### src/rtl/mem_arbiter.sv
// Shares the LC-3b memory unit between instruction fetch (F) and data load/store (D).
// It sequences the MAR/MDR strobes and waits for mem_r, then returns a single-cycle ack or err.
module mem_arbiter #(
  parameter int TIMEOUT = 31
) (
  input  logic        clk_50,
  input  logic        reset,
  input  logic        f_req,
  input  logic [15:0] f_addr,
  output logic [15:0] f_rdata,
  output logic        f_ack,
  output logic        f_err,
  input  logic        d_req,
  input  logic        d_we,
  input  logic        d_size,
  input  logic [15:0] d_addr,
  input  logic [15:0] d_wdata,
  output logic [15:0] d_rdata,
  output logic        d_ack,
  output logic        d_err,
  output logic [15:0] mem_addr,
  output logic [15:0] mem_wdata,
  output logic        mem_ld_mar,
  output logic        mem_ld_mdr,
  output logic        mem_datasize,
  output logic        mem_rw,
  input  logic [15:0] mem_rdata,
  input  logic        mem_r,
  output logic        busy
);
  localparam int CW = $clog2(TIMEOUT + 1);
  localparam logic [CW-1:0] CNT_MAX = CW'(TIMEOUT);

  typedef enum logic [2:0] {IDLE, MAR, MDR, WAIT, DONE, ERR} state_t;
  state_t state, state_nxt;

  logic          gnt_any, gnt_d_now, misalign;
  logic [15:0]   sel_addr;
  logic          gnt_d, last_d, we_q, size_q;
  logic [15:0]   addr_q, wdata_q, f_rdata_q, d_rdata_q;
  logic [CW-1:0] cnt;

  // Under contention D wins unless it won last time; fetches are always word-sized.
  always_comb begin
    gnt_any   = f_req | d_req;
    gnt_d_now = d_req & (~f_req | ~last_d);
    sel_addr  = gnt_d_now ? d_addr : f_addr;
    misalign  = ~(gnt_d_now & d_size) & sel_addr[0];
  end

  always_ff @(posedge clk_50) begin
    if (reset) state <= IDLE;
    else       state <= state_nxt;
  end

  always_comb begin
    state_nxt = state;
    case (state)
      IDLE: if (gnt_any) state_nxt = misalign ? ERR : MAR;
      MAR:  state_nxt = we_q ? MDR : WAIT;
      MDR:  state_nxt = WAIT;
      WAIT: begin
        if (mem_r)               state_nxt = DONE;
        else if (cnt == CNT_MAX) state_nxt = ERR;
      end
      DONE: state_nxt = IDLE;
      ERR:  state_nxt = IDLE;
      default: state_nxt = IDLE;
    endcase
  end

  always_ff @(posedge clk_50) begin
    if (reset) begin
      last_d    <= 1'b0;
      gnt_d     <= 1'b0;
      we_q      <= 1'b0;
      size_q    <= 1'b0;
      cnt       <= '0;
      f_rdata_q <= 16'h0000;
      d_rdata_q <= 16'h0000;
    end else begin
      if (state == IDLE && gnt_any) begin
        gnt_d  <= gnt_d_now;
        last_d <= gnt_d_now;
        we_q   <= gnt_d_now & d_we;
        size_q <= gnt_d_now & d_size;
      end
      cnt <= (state == WAIT) ? cnt + 1'b1 : '0;
      // Read data lands in the port register as DONE is entered; stores return zero.
      if (state == WAIT && mem_r) begin
        if (gnt_d) d_rdata_q <= we_q ? 16'h0000 : mem_rdata;
        else       f_rdata_q <= mem_rdata;
      end
    end
  end

  always_ff @(posedge clk_50) begin
    if (state == IDLE && gnt_any) begin
      addr_q  <= sel_addr;
      wdata_q <= d_wdata;
    end
  end

  always_comb begin
    busy         = (state != IDLE);
    mem_ld_mar   = (state == MAR);
    mem_ld_mdr   = (state == MDR);
    mem_addr     = (state == MAR) ? addr_q : 16'h0000;
    mem_wdata    = (state == MDR) ? wdata_q : 16'h0000;
    mem_rw       = 1'b0;
    mem_datasize = 1'b0;
    if (state == MAR || state == MDR || state == WAIT || state == DONE) begin
      mem_rw       = we_q;
      mem_datasize = size_q;
    end
    f_ack = (state == DONE) & ~gnt_d;
    d_ack = (state == DONE) &  gnt_d;
    f_err = (state == ERR)  & ~gnt_d;
    d_err = (state == ERR)  &  gnt_d;
  end

  assign f_rdata = f_rdata_q;
  assign d_rdata = d_rdata_q;
endmodule

### config.mk
export PLATFORM = ihp-sg13g2
export DESIGN_NAME = mem_arbiter
export DESIGN_NICKNAME = d
export VERILOG_FILES = /design/src/rtl/mem_arbiter.sv
export SDC_FILE = /design/constraint.sdc
export NUM_CORES = 1
export LEC_CHECK = 0
export BUFFER_PORTS_ARGS = -buffer_cell sg13g2_buf_1
export CORE_MARGIN = 22
export CORE_UTILIZATION = 50
export CTS_CLUSTER_DIAMETER = 200
export DETAILED_ROUTE_END_ITERATION = 10
export GPL_TIMING_DRIVEN = 0
export PLACE_DENSITY = 0.87
export SLEW_MARGIN = 20
export SYNTH_ARGS = -nofsm -noshare
export SYNTH_HDL_FRONTEND = slang
export SYNTH_SLANG_ARGS = --single-unit
### constraint.sdc
create_clock -name clk_50 -period 1.34 [get_ports clk_50]
set_clock_uncertainty 0.1 [all_clocks]
set_input_delay 0 -clock clk_50 [delete_from_list [all_inputs] [get_ports clk_50]]
set_output_delay 0 -clock clk_50 [all_outputs]
set_load 0.1 [all_outputs]
## After elaboration in Yosys (flattened, before gate mapping)

Index checks and enable logic that the tools add are counted.

- $add $sub $neg: 1
- Eq/ne operators: 8
- Mux-type cells: 12
- Bitwise operators: 14
- Reduce and logical (&&, ||, !) cells: 11

Operators by type and width:

| operator | count |
|---|---|
| $mux W16 | 4 |
| $mux W3 | 4 |
| $pmux W3 S4 | 1 |
| $and A1 B1 Y1 | 8 |
| $eq A3 B2 Y1 const B | 2 |
| $eq A3 B3 Y1 const B | 2 |
| $reduce_and A2 Y1 | 3 |
| $add A5 B1 Y5 const B | 1 |
| $eq A5 B5 Y1 const B | 1 |
| $not A1 Y1 | 4 |
| $eq A3 B1 Y1 const B | 1 |
| $logic_not A3 Y1 | 1 |
| $logic_or A1 B1 Y1 | 3 |
| $mux W1 | 3 |
| $ne A3 B3 Y1 const B | 1 |
| $reduce_bool A3 Y1 | 1 |
| $logic_and A1 B1 Y1 | 2 |
| $ne A2 B2 Y1 const B | 1 |
| $or A1 B1 Y1 | 2 |
| $reduce_or A2 Y1 | 1 |

- Register bits after elaboration: 75
- Bits of input ports: 71
- Output and inout port bits: 73
- Logic and storage cells: 55

## Depth between registers and ports, before layout

Gate-level depths: netlist (run 1).

- Depth in word-level cells: 9
- Mapped depth: 7
- Depth with buffers taken out: 4

## Worst setup path after synthesis (run 1)

Ideal clock, no wire load.

- Path kind: reg-to-output
- From: register state[0]
- To: output mem_addr[10]
- Arrival time: 1.406 ns
- Data required time: 1.240 ns
- Setup slack: -0.166 ns
- Stages on the path, launching flop included: 6
- Path buffers: 2
- Cell sequence: dfrbpq_1 -> buf_16 -> inv_1 -> nor3_2 -> buf_1 -> and2_1

- Word-level cells in the longest chain between the ends: 2

RTL lines:

| what | line | text |
|---|---|---|
| from (decl) | 35 | `state_t state, state_nxt;` |
| from (signal assigned) | 53 | `else state <= state_nxt;` |
| $eq A3 B1 Y1 | n/a |  |
| net mem_ld_mar | 23 | `output logic mem_ld_mar,` |
| $mux W16 | 108 | `mem_addr = (state == MAR) ? addr_q : 16'h0000;` |
| to (decl) | 21 | `output logic [15:0] mem_addr,` |

The timed path passes the listed nets, and every way through them passes these cells.

## Worst setup path in the final report (run 1)

- From: register state[1]
- To: output mem_wdata[1]

- Word-level cells in the longest chain between the ends: 2

RTL lines:

| what | line | text |
|---|---|---|
| $eq A3 B2 Y1 | 109 | `mem_wdata = (state == MDR) ? wdata_q : 16'h0000;` |
| $mux W16 | 109 |  |
| to (decl) | 22 | `output logic [15:0] mem_wdata,` |

No other way between the ends.

==> results of run 1 <==
-- area by class of cell --
type / count / area [µm²] / area share
Sequential cell: 75 / 3680 / 0.335
Tie cell: 75 / 544 / 0.0495
Inverter: 5 / 45.4 / 0.00412
Multi-Input combinational cell: 233 / 2630 / 0.239
Clock buffer: 17 / 392 / 0.0356
Clock inverter: 5 / 27.2 / 0.00247
Timing Repair Buffer: 258 / 3390 / 0.308
Buffer: 20 / 292 / 0.0266
-- timing repair --
| action | 4_1_cts | 5_1_grt |
|---|---|---|
| hold buffers | 70 | 0 |
| resized for setup | 126 | 53 |
| setup endpoints to repair | 101 | 86 |
| setup buffers | 10 | 18 |
| pin swaps | 11 | 8 |
| hold endpoints to repair | 75 | 0 |
-- state kept, by name, indices dropped and copies added, names as in the netlist --
register and count:
addr_q 16, we_q 1, wdata_q 16, size_q 1, d_rdata 16, last_d 1
f_rdata 16, cnt 5, state 3
-- metal layers --
| layer | part of all wire | vias up | global-route usage |
|---|---|---|---|
| Metal5 | 0.00072 | - | 0 |
| Metal4 | 0.098 | 4 | 0.0116 |
| Metal1 | - | 1828 | - |
| Metal3 | 0.39 | 252 | 0.161 |
| Metal2 | 0.51 | 1937 | 0.296 |
-- report_power, final --
part	switching [mW]	internal [mW]	total, mW
clock network	0.646	0.911	1.56
registers	0.166	3.45	3.62
logic	1.05	0.889	1.94
-- placed cells by master, fill, tap and decap left out, drive strengths merged --
cell type and instances:
and4 1, dlygate4sd3 70, a221oi 1, tiehi 75, or2 2, o21ai 2, and2 35, a21o 1
xor2 2, nand2 54, nor2b 2, nand3b 17, mux2 50, dfrbpq 75, nor3 10, nor2 12
xnor2 3, nand4 4, nand3 1, buf 225, inv 10, a21oi 36
-- cell families (layout without fill, tap and decap cells) --
group                  Yosys count  in the layout
AO/OA/AOI/OAI                   40             40
buffers and inverters           28            305
AND/OR/NAND/NOR                138            138
flip-flops                      75             75
multiplexers                    50             50
other                            1             75
XOR/XNOR                         5              5
-- tightest hold or removal path: stages --
cell and delay, ns:
dlygate4sd3_1 0.34, buf_1 0.06, mux2_1 0.09
-- metrics by stage --
stage               cells  utilization
CTS                   671        0.804
global placement      554        0.631
global route          688        0.842
finish                688        0.842
floorplan             411            -
detailed placement    572        0.641
-- final timing paths --
kind                                 start           end  cells past startpoint
worst max-delay path              state[1]  mem_wdata[1]                      6
worst min-delay path            d_wdata[8]    wdata_q[8]                      3
worst max register to register      last_d    addr_q[11]                      7
worst min register to register  d_rdata[5]    d_rdata[5]                      2
==> impl_metrics.json, run 1 <==
{
  "status": "finished with violations",
  "violations": "max-fanout violations, negative setup slack",
  "critical-path-max-stage-delay_ns": 0.20,
  "wl_metal2_um": 12100,
  "cpMostUsedCell": "buf_8",
  "ys_seq_area_frac": 0.551,
  "hold_violations": 0,
  "synthSimpleGateAreaFrac": 0.186,
  "finalCritPeriodShare": 1.03,
  "placedInstanceArea_um2": 8380,
  "num-nets-final": 756,
  "postLayoutSetupSlackWorst_ns": -0.0355,
  "dp_hpwl_um": 12700,
  "grt_max_degree": 17,
  "die_area_um2": 25400,
  "cts_sinks": 75,
  "hold_ws_ns": 0.129,
  "yosysWarnings": 1,
  "yosys.cell_count.top_type": "dfrbpq_1",
  "wl_metal4_um": 2310,
  "synthXorXnorAreaFrac": 0.0109,
  "yosysTopAreaCellShare": 0.551,
  "tritoncts": "built",
  "power_density_nw_per_um2": 647,
  "drv_cap": 0,
  "crit_required_ns": 1.24,
  "rows": 30,
  "synth_comb_area_leader": "simple AND/OR/NAND/NOR gates",
  "drive_above_1_share": 0.174,
  "maxSlewHeadroom": 0.818,
  "vias": 4021,
  "yosysTopAreaCell": "dfrbpq_1",
  "die_x_um": 159,
  "synth_common_cells": "75 x dfrbpq_1, 54 x nand2_1, 50 x mux2_1",
  "slowest_stage": "dfrbpq_2",
  "routed_via_density": 5.84,
  "yosysUniqueCellTypes": 27,
  "tns_ns": -0.191,
  "synthTopCellsByArea": "dfrbpq_1 55%, mux2_1 14%, nand2_1 5.9%",
  "hold_path_class": "in2reg",
  "synth.avg_cell_area_um2": 19.8,
  "design_area_um2": 11000,
  "path_max_fanout": 7,
  "final_max_slew_viol_count": 0,
  "start_util": 0.510,
  "wl_um": 23600,
  "power.leakage_nw": 259,
  "synthFlopType": "dfrbpq_1",
  "h-tree-depth": 4,
  "area_growth_pct": 65.0,
  "arrival_ns": 1.28,
  "fmax_mhz": 727,
  "drv_fanout": 1,
  "first_global_vias": 3884,
  "netlist_area_um2": 6660,
  "critPathBufInv": 3,
  "path_cells": "buf_8, nor2b_2, and2_2, buf_4, and2_1, buf_8",
  "ys_ff_latch": 75,
  "io_pins": 144,
  "clockBufferDepth": 2,
  "final_antenna_net_count": 0,
  "gr-total-overflow": 0,
  "ir_drop_v": 0.0111,
  "rsz0062_at_grt": "true",
  "setup_viol": 15,
  "synth_compound_area_frac": 0.0558,
  "worst_pin_slew_ns": 0.456,
  "root_buffer": "buf_4",
  "reg2reg_slack_ns": 0.03,
  "pre_cts_slack_ns": -0.481,
  "period_needed_ns": 1.38,
  "first_pass_iters": 4,
  "io_buffers": 143,
  "n_antenna_cell": 0,
  "synthMuxAreaShare": 0.136,
  "core_um2": 13100,
  "synthCells": 337,
  "tap_cells": 0,
  "antenna_found_initial": 0,
  "grt_pass1_wl_um": 31100,
  "clk_latency_ns": 0.33,
  "cts_buffers": 17,
  "crit_path_end_kind": "primary output",
  "crit_family": "simple AND/OR/NAND/NOR gates",
  "gr-usage-all-layers": 0.112,
  "clkSlewWorstSetupHoldPaths_ns": 0.04,
  "routabilityCongestion": 0.600,
  "wl_metal3_um": 9210,
  "drcViolationCount": 0,
  "die_h_um": 159,
  "nFillCells": 388,
  "path_class": "reg2out",
  "cp-start-kind": "flop",
  "total_power_mw": 7.11,
  "routedWlPerCell_um": 34.3,
  "drt_iter0_markers": 362
}
Note: power is estimated with default switching activity, not from simulation.
==> inputs of run 2 (changes only) <==
--- a/config.mk
+++ b/config.mk
@@ -7,11 +7,11 @@
 export LEC_CHECK = 0
 export BUFFER_PORTS_ARGS = -buffer_cell sg13g2_buf_1
 export CORE_MARGIN = 22
-export CORE_UTILIZATION = 50
+export CORE_UTILIZATION = 51
 export CTS_CLUSTER_DIAMETER = 200
 export DETAILED_ROUTE_END_ITERATION = 10
 export GPL_TIMING_DRIVEN = 0
-export PLACE_DENSITY = 0.87
+export PLACE_DENSITY = 0.88
 export SLEW_MARGIN = 20
 export SYNTH_ARGS = -nofsm -noshare
 export SYNTH_HDL_FRONTEND = slang
==> run 2 against run 1 <==
The run still ends with max-fanout violations, negative setup slack unresolved. Global-route usage increased by 0.24 points. Total power decreased by 0.34%. Critical path depth increased by 1. Combinational power about the same. Maximum frequency increased by 0.35%. Sequential cell count unchanged. Clock-buffer cell count unchanged. Sequential power about the same. Critical endpoint is now mem_wdata[12]. Largest cell class unchanged.
==> impl_metrics.json, run 2 (synthesized netlist as in run 1, its figures left out) <==
{
  "antenna_found_initial": 0,
  "maxSlewHeadroom": 0.819,
  "path_class": "reg2out",
  "fmax_mhz": 730,
  "power_density_nw_per_um2": 648,
  "final_cell_mix": "131 x buf_1, 75 x tiehi, 71 x dfrbpq_1",
  "hold_path_class": "in2reg",
  "cp-start-kind": "flop",
  "crit_path_end_kind": "primary output",
  "drive_above_1_share": 0.175,
  "worst_pin_slew_ns": 0.453,
  "io_pins": 144,
  "dp_cells": 572,
  "die_area_um2": 25100,
  "finalCritPeriodShare": 1.02,
  "routed_via_density": 5.89,
  "rows": 30,
  "status": "finished with violations",
  "multi_input_area_um2": 2620,
  "nFillCells": 383,
  "pre_cts_slack_ns": -0.456,
  "violations": "max-fanout violations, negative setup slack",
  "grt_max_degree": 17,
  "routedWlPerCell_um": 34.2,
  "routabilityCongestion": 0.614,
  "final_antenna_net_count": 0,
  "hold_violations": 0,
  "start_util": 0.517,
  "hold_ws_ns": 0.128,
  "arrival_ns": 1.27,
  "dp_hpwl_um": 12400,
  "clockBufferDepth": 2,
  "n_antenna_cell": 0,
  "rsz0062_at_grt": "true",
  "ir_drop_v": 0.00864,
  "grt-busiest-layer": "Metal2",
  "tap_cells": 0,
  "root_buffer": "buf_4",
  "cts_sinks": 75,
  "grt_pass1_wl_um": 30600,
  "grt_use_metal3": 0.170,
  "drcViolationCount": 0,
  "crit_required_ns": 1.24,
  "first_pass_iters": 4,
  "area_growth_pct": 64.1,
  "grtUsagemetal2": 0.298,
  "period_needed_ns": 1.37,
  "drv_cap": 0,
  "setup_viol": 8,
  "vias": 4048,
  "drv_fanout": 1,
  "cts_buffers": 17,
  "gr-total-overflow": 0,
  "layout_commonest_cell": "buf_1",
  "regArea_um2": 3680,
  "path_max_fanout": 8,
  "postLayoutSetupSlackWorst_ns": -0.0307,
  "first_global_vias": 3969,
  "core_um2": 12900,
  "drt_iter0_markers": 365,
  "total_power_mw": 7.09,
  "clk_latency_ns": 0.34,
  "io_buffers": 143,
  "tritoncts": "built",
  "reg2reg_slack_ns": 0,
  "die_h_um": 158,
  "clkSlewWorstSetupHoldPaths_ns": 0.04,
  "grtUsagemetal4": 0.00753,
  "wl_um": 23500,
  "power.leakage_nw": 252,
  "final_max_slew_viol_count": 0,
  "instances_no_fill": 687,
  "num-nets-final": 755,
  "die_x_um": 158,
  "gr-usage-all-layers": 0.115,
  "h-tree-depth": 4
}
[run 2: cell types whose count changed in the layout (fill, tap and decap cells not counted)]
cell    previous run  this run
buf_1            134       131
buf_16             7         6
and2_1            22        23
buf_2             18        23
nor2_1            10        11
nor2_2             2         1
and2_2            13        12
buf_4              9         8
buf_8             57        56
[run 2: area by class of cell]
type                    count  share of cell area
flip-flops and latches     75               0.337
plain buffers              20              0.0262
tie cells                  75              0.0498
repair buffers            257               0.305
clock inverters             5             0.00249
inverters                   5             0.00415
clock buffers              17              0.0358
multi-input cells         233               0.240
[run 2: worst max-delay path: stages, from the launching register on]
cell and delay, ns:
dfrbpq_2 0.20, buf_16 0.09, nor2b_2 0.07, and2_2 0.17, buf_8 0.10, buf_16 0.07, and2_1 0.11, buf_8 0.12
[run 2: what timing repair did]
item                       in CTS  in global routing
hold buffers                   70                  0
setup endpoints to repair     100                 80
hold endpoints to repair       75                  0
pin swaps                      10                  3
resized for setup             120                 56
setup buffers                  19                  8
[run 2: worst paths after layout]
kind,from,end,depth (start not counted)
max,state[2],mem_wdata[12],7
min reg2reg,d_rdata[2],d_rdata[2],2
max reg2reg,state[1],wdata_q[6],8
min,mem_rdata[14],f_rdata[14],4
[run 2: report_power, final]
group / switching [mW] / total, mW / internal (mW)
clock network: 0.635 / 1.55 / 0.911
logic: 1.05 / 1.92 / 0.878
registers: 0.167 / 3.62 / 3.45
[run 2: stage by stage]
stage / instance area [µm²] / utilization / TNS (ns)
3_5_place_dp: 8380 / 0.649 / -24.17
4_1_cts: 10500 / 0.815 / -0.0984
2_1_floorplan: 7210 / - / -0.777
6_report: 10900 / 0.848 / -0.147
3_3_place_gp: 8240 / 0.639 / -1.28
5_1_grt: 10900 / 0.848 / -1.76
[run 2: metal layers]
| layer | up-vias | share of wire | wire length [µm] |
|---|---|---|---|
| Metal1 | 1823 | - | - |
| Metal2 | 1965 | 0.50 | 11800 |
| Metal3 | 255 | 0.42 | 9750 |
| Metal4 | 5 | 0.081 | 1900 |
| Metal5 | - | 0.00051 | 12 |
==> inputs of run 3 (changes only) <==
--- a/config.mk
+++ b/config.mk
@@ -7,11 +7,12 @@
 export LEC_CHECK = 0
 export BUFFER_PORTS_ARGS = -buffer_cell sg13g2_buf_1
 export CORE_MARGIN = 22
-export CORE_UTILIZATION = 51
+export CORE_UTILIZATION = 45
 export CTS_CLUSTER_DIAMETER = 200
 export DETAILED_ROUTE_END_ITERATION = 10
 export GPL_TIMING_DRIVEN = 0
-export PLACE_DENSITY = 0.88
+export PLACE_DENSITY = 0.8
+export SETUP_SLACK_MARGIN = 0.1
 export SLEW_MARGIN = 20
 export SYNTH_ARGS = -nofsm -noshare
 export SYNTH_HDL_FRONTEND = slang
==> run 3 against run 2 <==
The flow still finishes with violations (max-fanout violations, negative setup slack). Final area grew 14%. Clock power rose by 6%. Maximum frequency fell by 7.6%. Clock-buffer cell count up 10. First-iteration DRC count fell by 29%. Worst hold slack got worse by 0.0089 ns. Critical path depth up 2. Sequential share of layout area fell by 4.2 points. Utilization rose by 0.26 points. Critical path type unchanged. Largest cell class is now buffers.
==> impl_metrics.json, run 3 (synthesized netlist as in run 1, its figures left out) <==
{
  "power_density_nw_per_um2": 603,
  "dr.max_layer_used": "Metal4",
  "core_um2": 14700,
  "wl_um": 22100,
  "hold_violations": 0,
  "start_util": 0.454,
  "violations": "max-fanout violations, negative setup slack",
  "critPathBufInv": 6,
  "h-tree-depth": 4,
  "layout_commonest_cell": "buf_1",
  "drcViolationCount": 0,
  "first_pass_iters": 4,
  "cpMostUsedCell": "buf_16",
  "antenna_found_initial": 0,
  "area_growth_pct": 87.4,
  "maxSlewHeadroom": 0.819,
  "n_antenna_cell": 0,
  "crit_path_end_kind": "primary output",
  "wl_metal3_um": 8330,
  "final_cell_mix": "137 x buf_1, 75 x tiehi, 72 x dfrbpq_1",
  "cp-start-kind": "flop",
  "path_max_fanout": 8,
  "tap_cells": 0,
  "drt_iter0_markers": 258,
  "die_h_um": 166,
  "rows": 32,
  "fmax_mhz": 674,
  "drv_fanout": 1,
  "clk_latency_ns": 0.34,
  "path_class": "reg2out",
  "instances_no_fill": 718,
  "vias": 3909,
  "first_global_vias": 3874,
  "cts_sinks": 75,
  "hold_path_class": "in2reg",
  "rsz0062_at_grt": "true",
  "dp_cells": 572,
  "routedWlPerCell_um": 30.7,
  "setup_viol": 63,
  "nFillCells": 414,
  "wl_metal2_um": 12200,
  "die_x_um": 166,
  "status": "finished with violations",
  "clkSlewWorstSetupHoldPaths_ns": 0.03,
  "final_max_slew_viol_count": 0,
  "ir_drop_v": 0.0101,
  "power.leakage_nw": 309,
  "worst_pin_slew_ns": 0.454,
  "arrival_ns": 1.38,
  "cts_buffers": 17,
  "clockBufferDepth": 2,
  "drv_cap": 0,
  "path_cells": "buf_16, buf_16, nor2b_2, and2_2, buf_8, buf_16, buf_16, and2_2, buf_16",
  "crit_family": "buffers and inverters",
  "final_antenna_net_count": 0,
  "dp_hpwl_um": 12500,
  "critical-path-max-stage-delay_ns": 0.20,
  "io_buffers": 143,
  "post-route-util": 0.850,
  "routed_via_density": 5.44,
  "total_power_mw": 7.53,
  "die_area_um2": 27500,
  "tritoncts": "built",
  "root_buffer": "buf_4",
  "period_needed_ns": 1.48,
  "gr-total-overflow": 0,
  "pre_cts_slack_ns": -0.484,
  "num-nets-final": 776,
  "postLayoutSetupSlackWorst_ns": -0.143,
  "crit_required_ns": 1.24,
  "io_pins": 144,
  "grt_max_degree": 17,
  "finalCritPeriodShare": 1.11,
  "slowest_stage": "dfrbpq_2",
  "gr-usage-all-layers": 0.103,
  "grt_pass1_wl_um": 30900,
  "wl_metal4_um": 1480,
  "routabilityCongestion": 0.603,
  "drive_above_1_share": 0.301
}
==> run 3: changes by cell type in the layout (fill, tap and decap cells not counted), sizes merged <==
cell / delta
buf: +31
==> run 3: path summary, 6_finish.rpt <==
kind                     from       endpoint  slack (ns)  cells past startpoint
hold reg to reg   d_rdata[15]    d_rdata[15]        0.20                      2
hold / removal     d_wdata[0]     wdata_q[0]        0.12                      3
setup reg to reg     state[1]     d_rdata[9]       -0.07                     12
setup / recovery     state[1]  mem_wdata[14]       -0.14                      9
==> run 3: layer usage <==
layer	track usage	up-vias
Metal1	-	1878
Metal3	0.138	182
Metal5	0	-
Metal2	0.288	1849
Metal4	0.00392	0
==> run 3: worst register-to-register path: cells and delay by family (launching register included) <==
family                 cells  stage delay, ns
flip-flops                 1            0.20
AO/OA/AOI/OAI              1            0.06
AND/OR/NAND/NOR            3            0.25
buffers and inverters      8            0.67
==> run 3: power by group <==
part	internal, mW	switching (mW)
sequential	3.45	0.138
clock	0.995	0.659
combinational	1.20	1.08
total	5.65	1.88
==> run 3: what timing repair did <==
| item | 4_1_cts | 5_1_grt |
|---|---|---|
| gates resized for setup | 212 | 86 |
| hold buffers | 70 | 0 |
| endpoints found under the setup margin | 108 | 109 |
| setup buffers | 32 | 12 |
| pin swaps | 42 | 18 |
| hold endpoints to repair | 75 | 0 |
==> run 3: area by class of cell <==
cell class / instances / area, µm² / share of cell area
Buffer: 23 / 519 / 0.0416
Clock buffer: 27 / 464 / 0.0372
Clock inverter: 5 / 27.2 / 0.00218
Inverter: 5 / 36.3 / 0.00291
Multi-Input combinational cell: 233 / 2920 / 0.234
Sequential cell: 75 / 3680 / 0.295
Tie cell: 75 / 544 / 0.0436
Timing Repair Buffer: 275 / 4300 / 0.344
==> run 3: through the flow <==
stage	setup TNS, ns	hold WS (ns)	area [µm²]
floorplan	0	0.00576	7260
CTS	-2.26	0.100	11700
finish	-3.78	0.119	12500
detailed placement	-23.75	0.0898	8430
global placement	-0.919	0.0831	8300
global route	-11.47	0.0859	12500
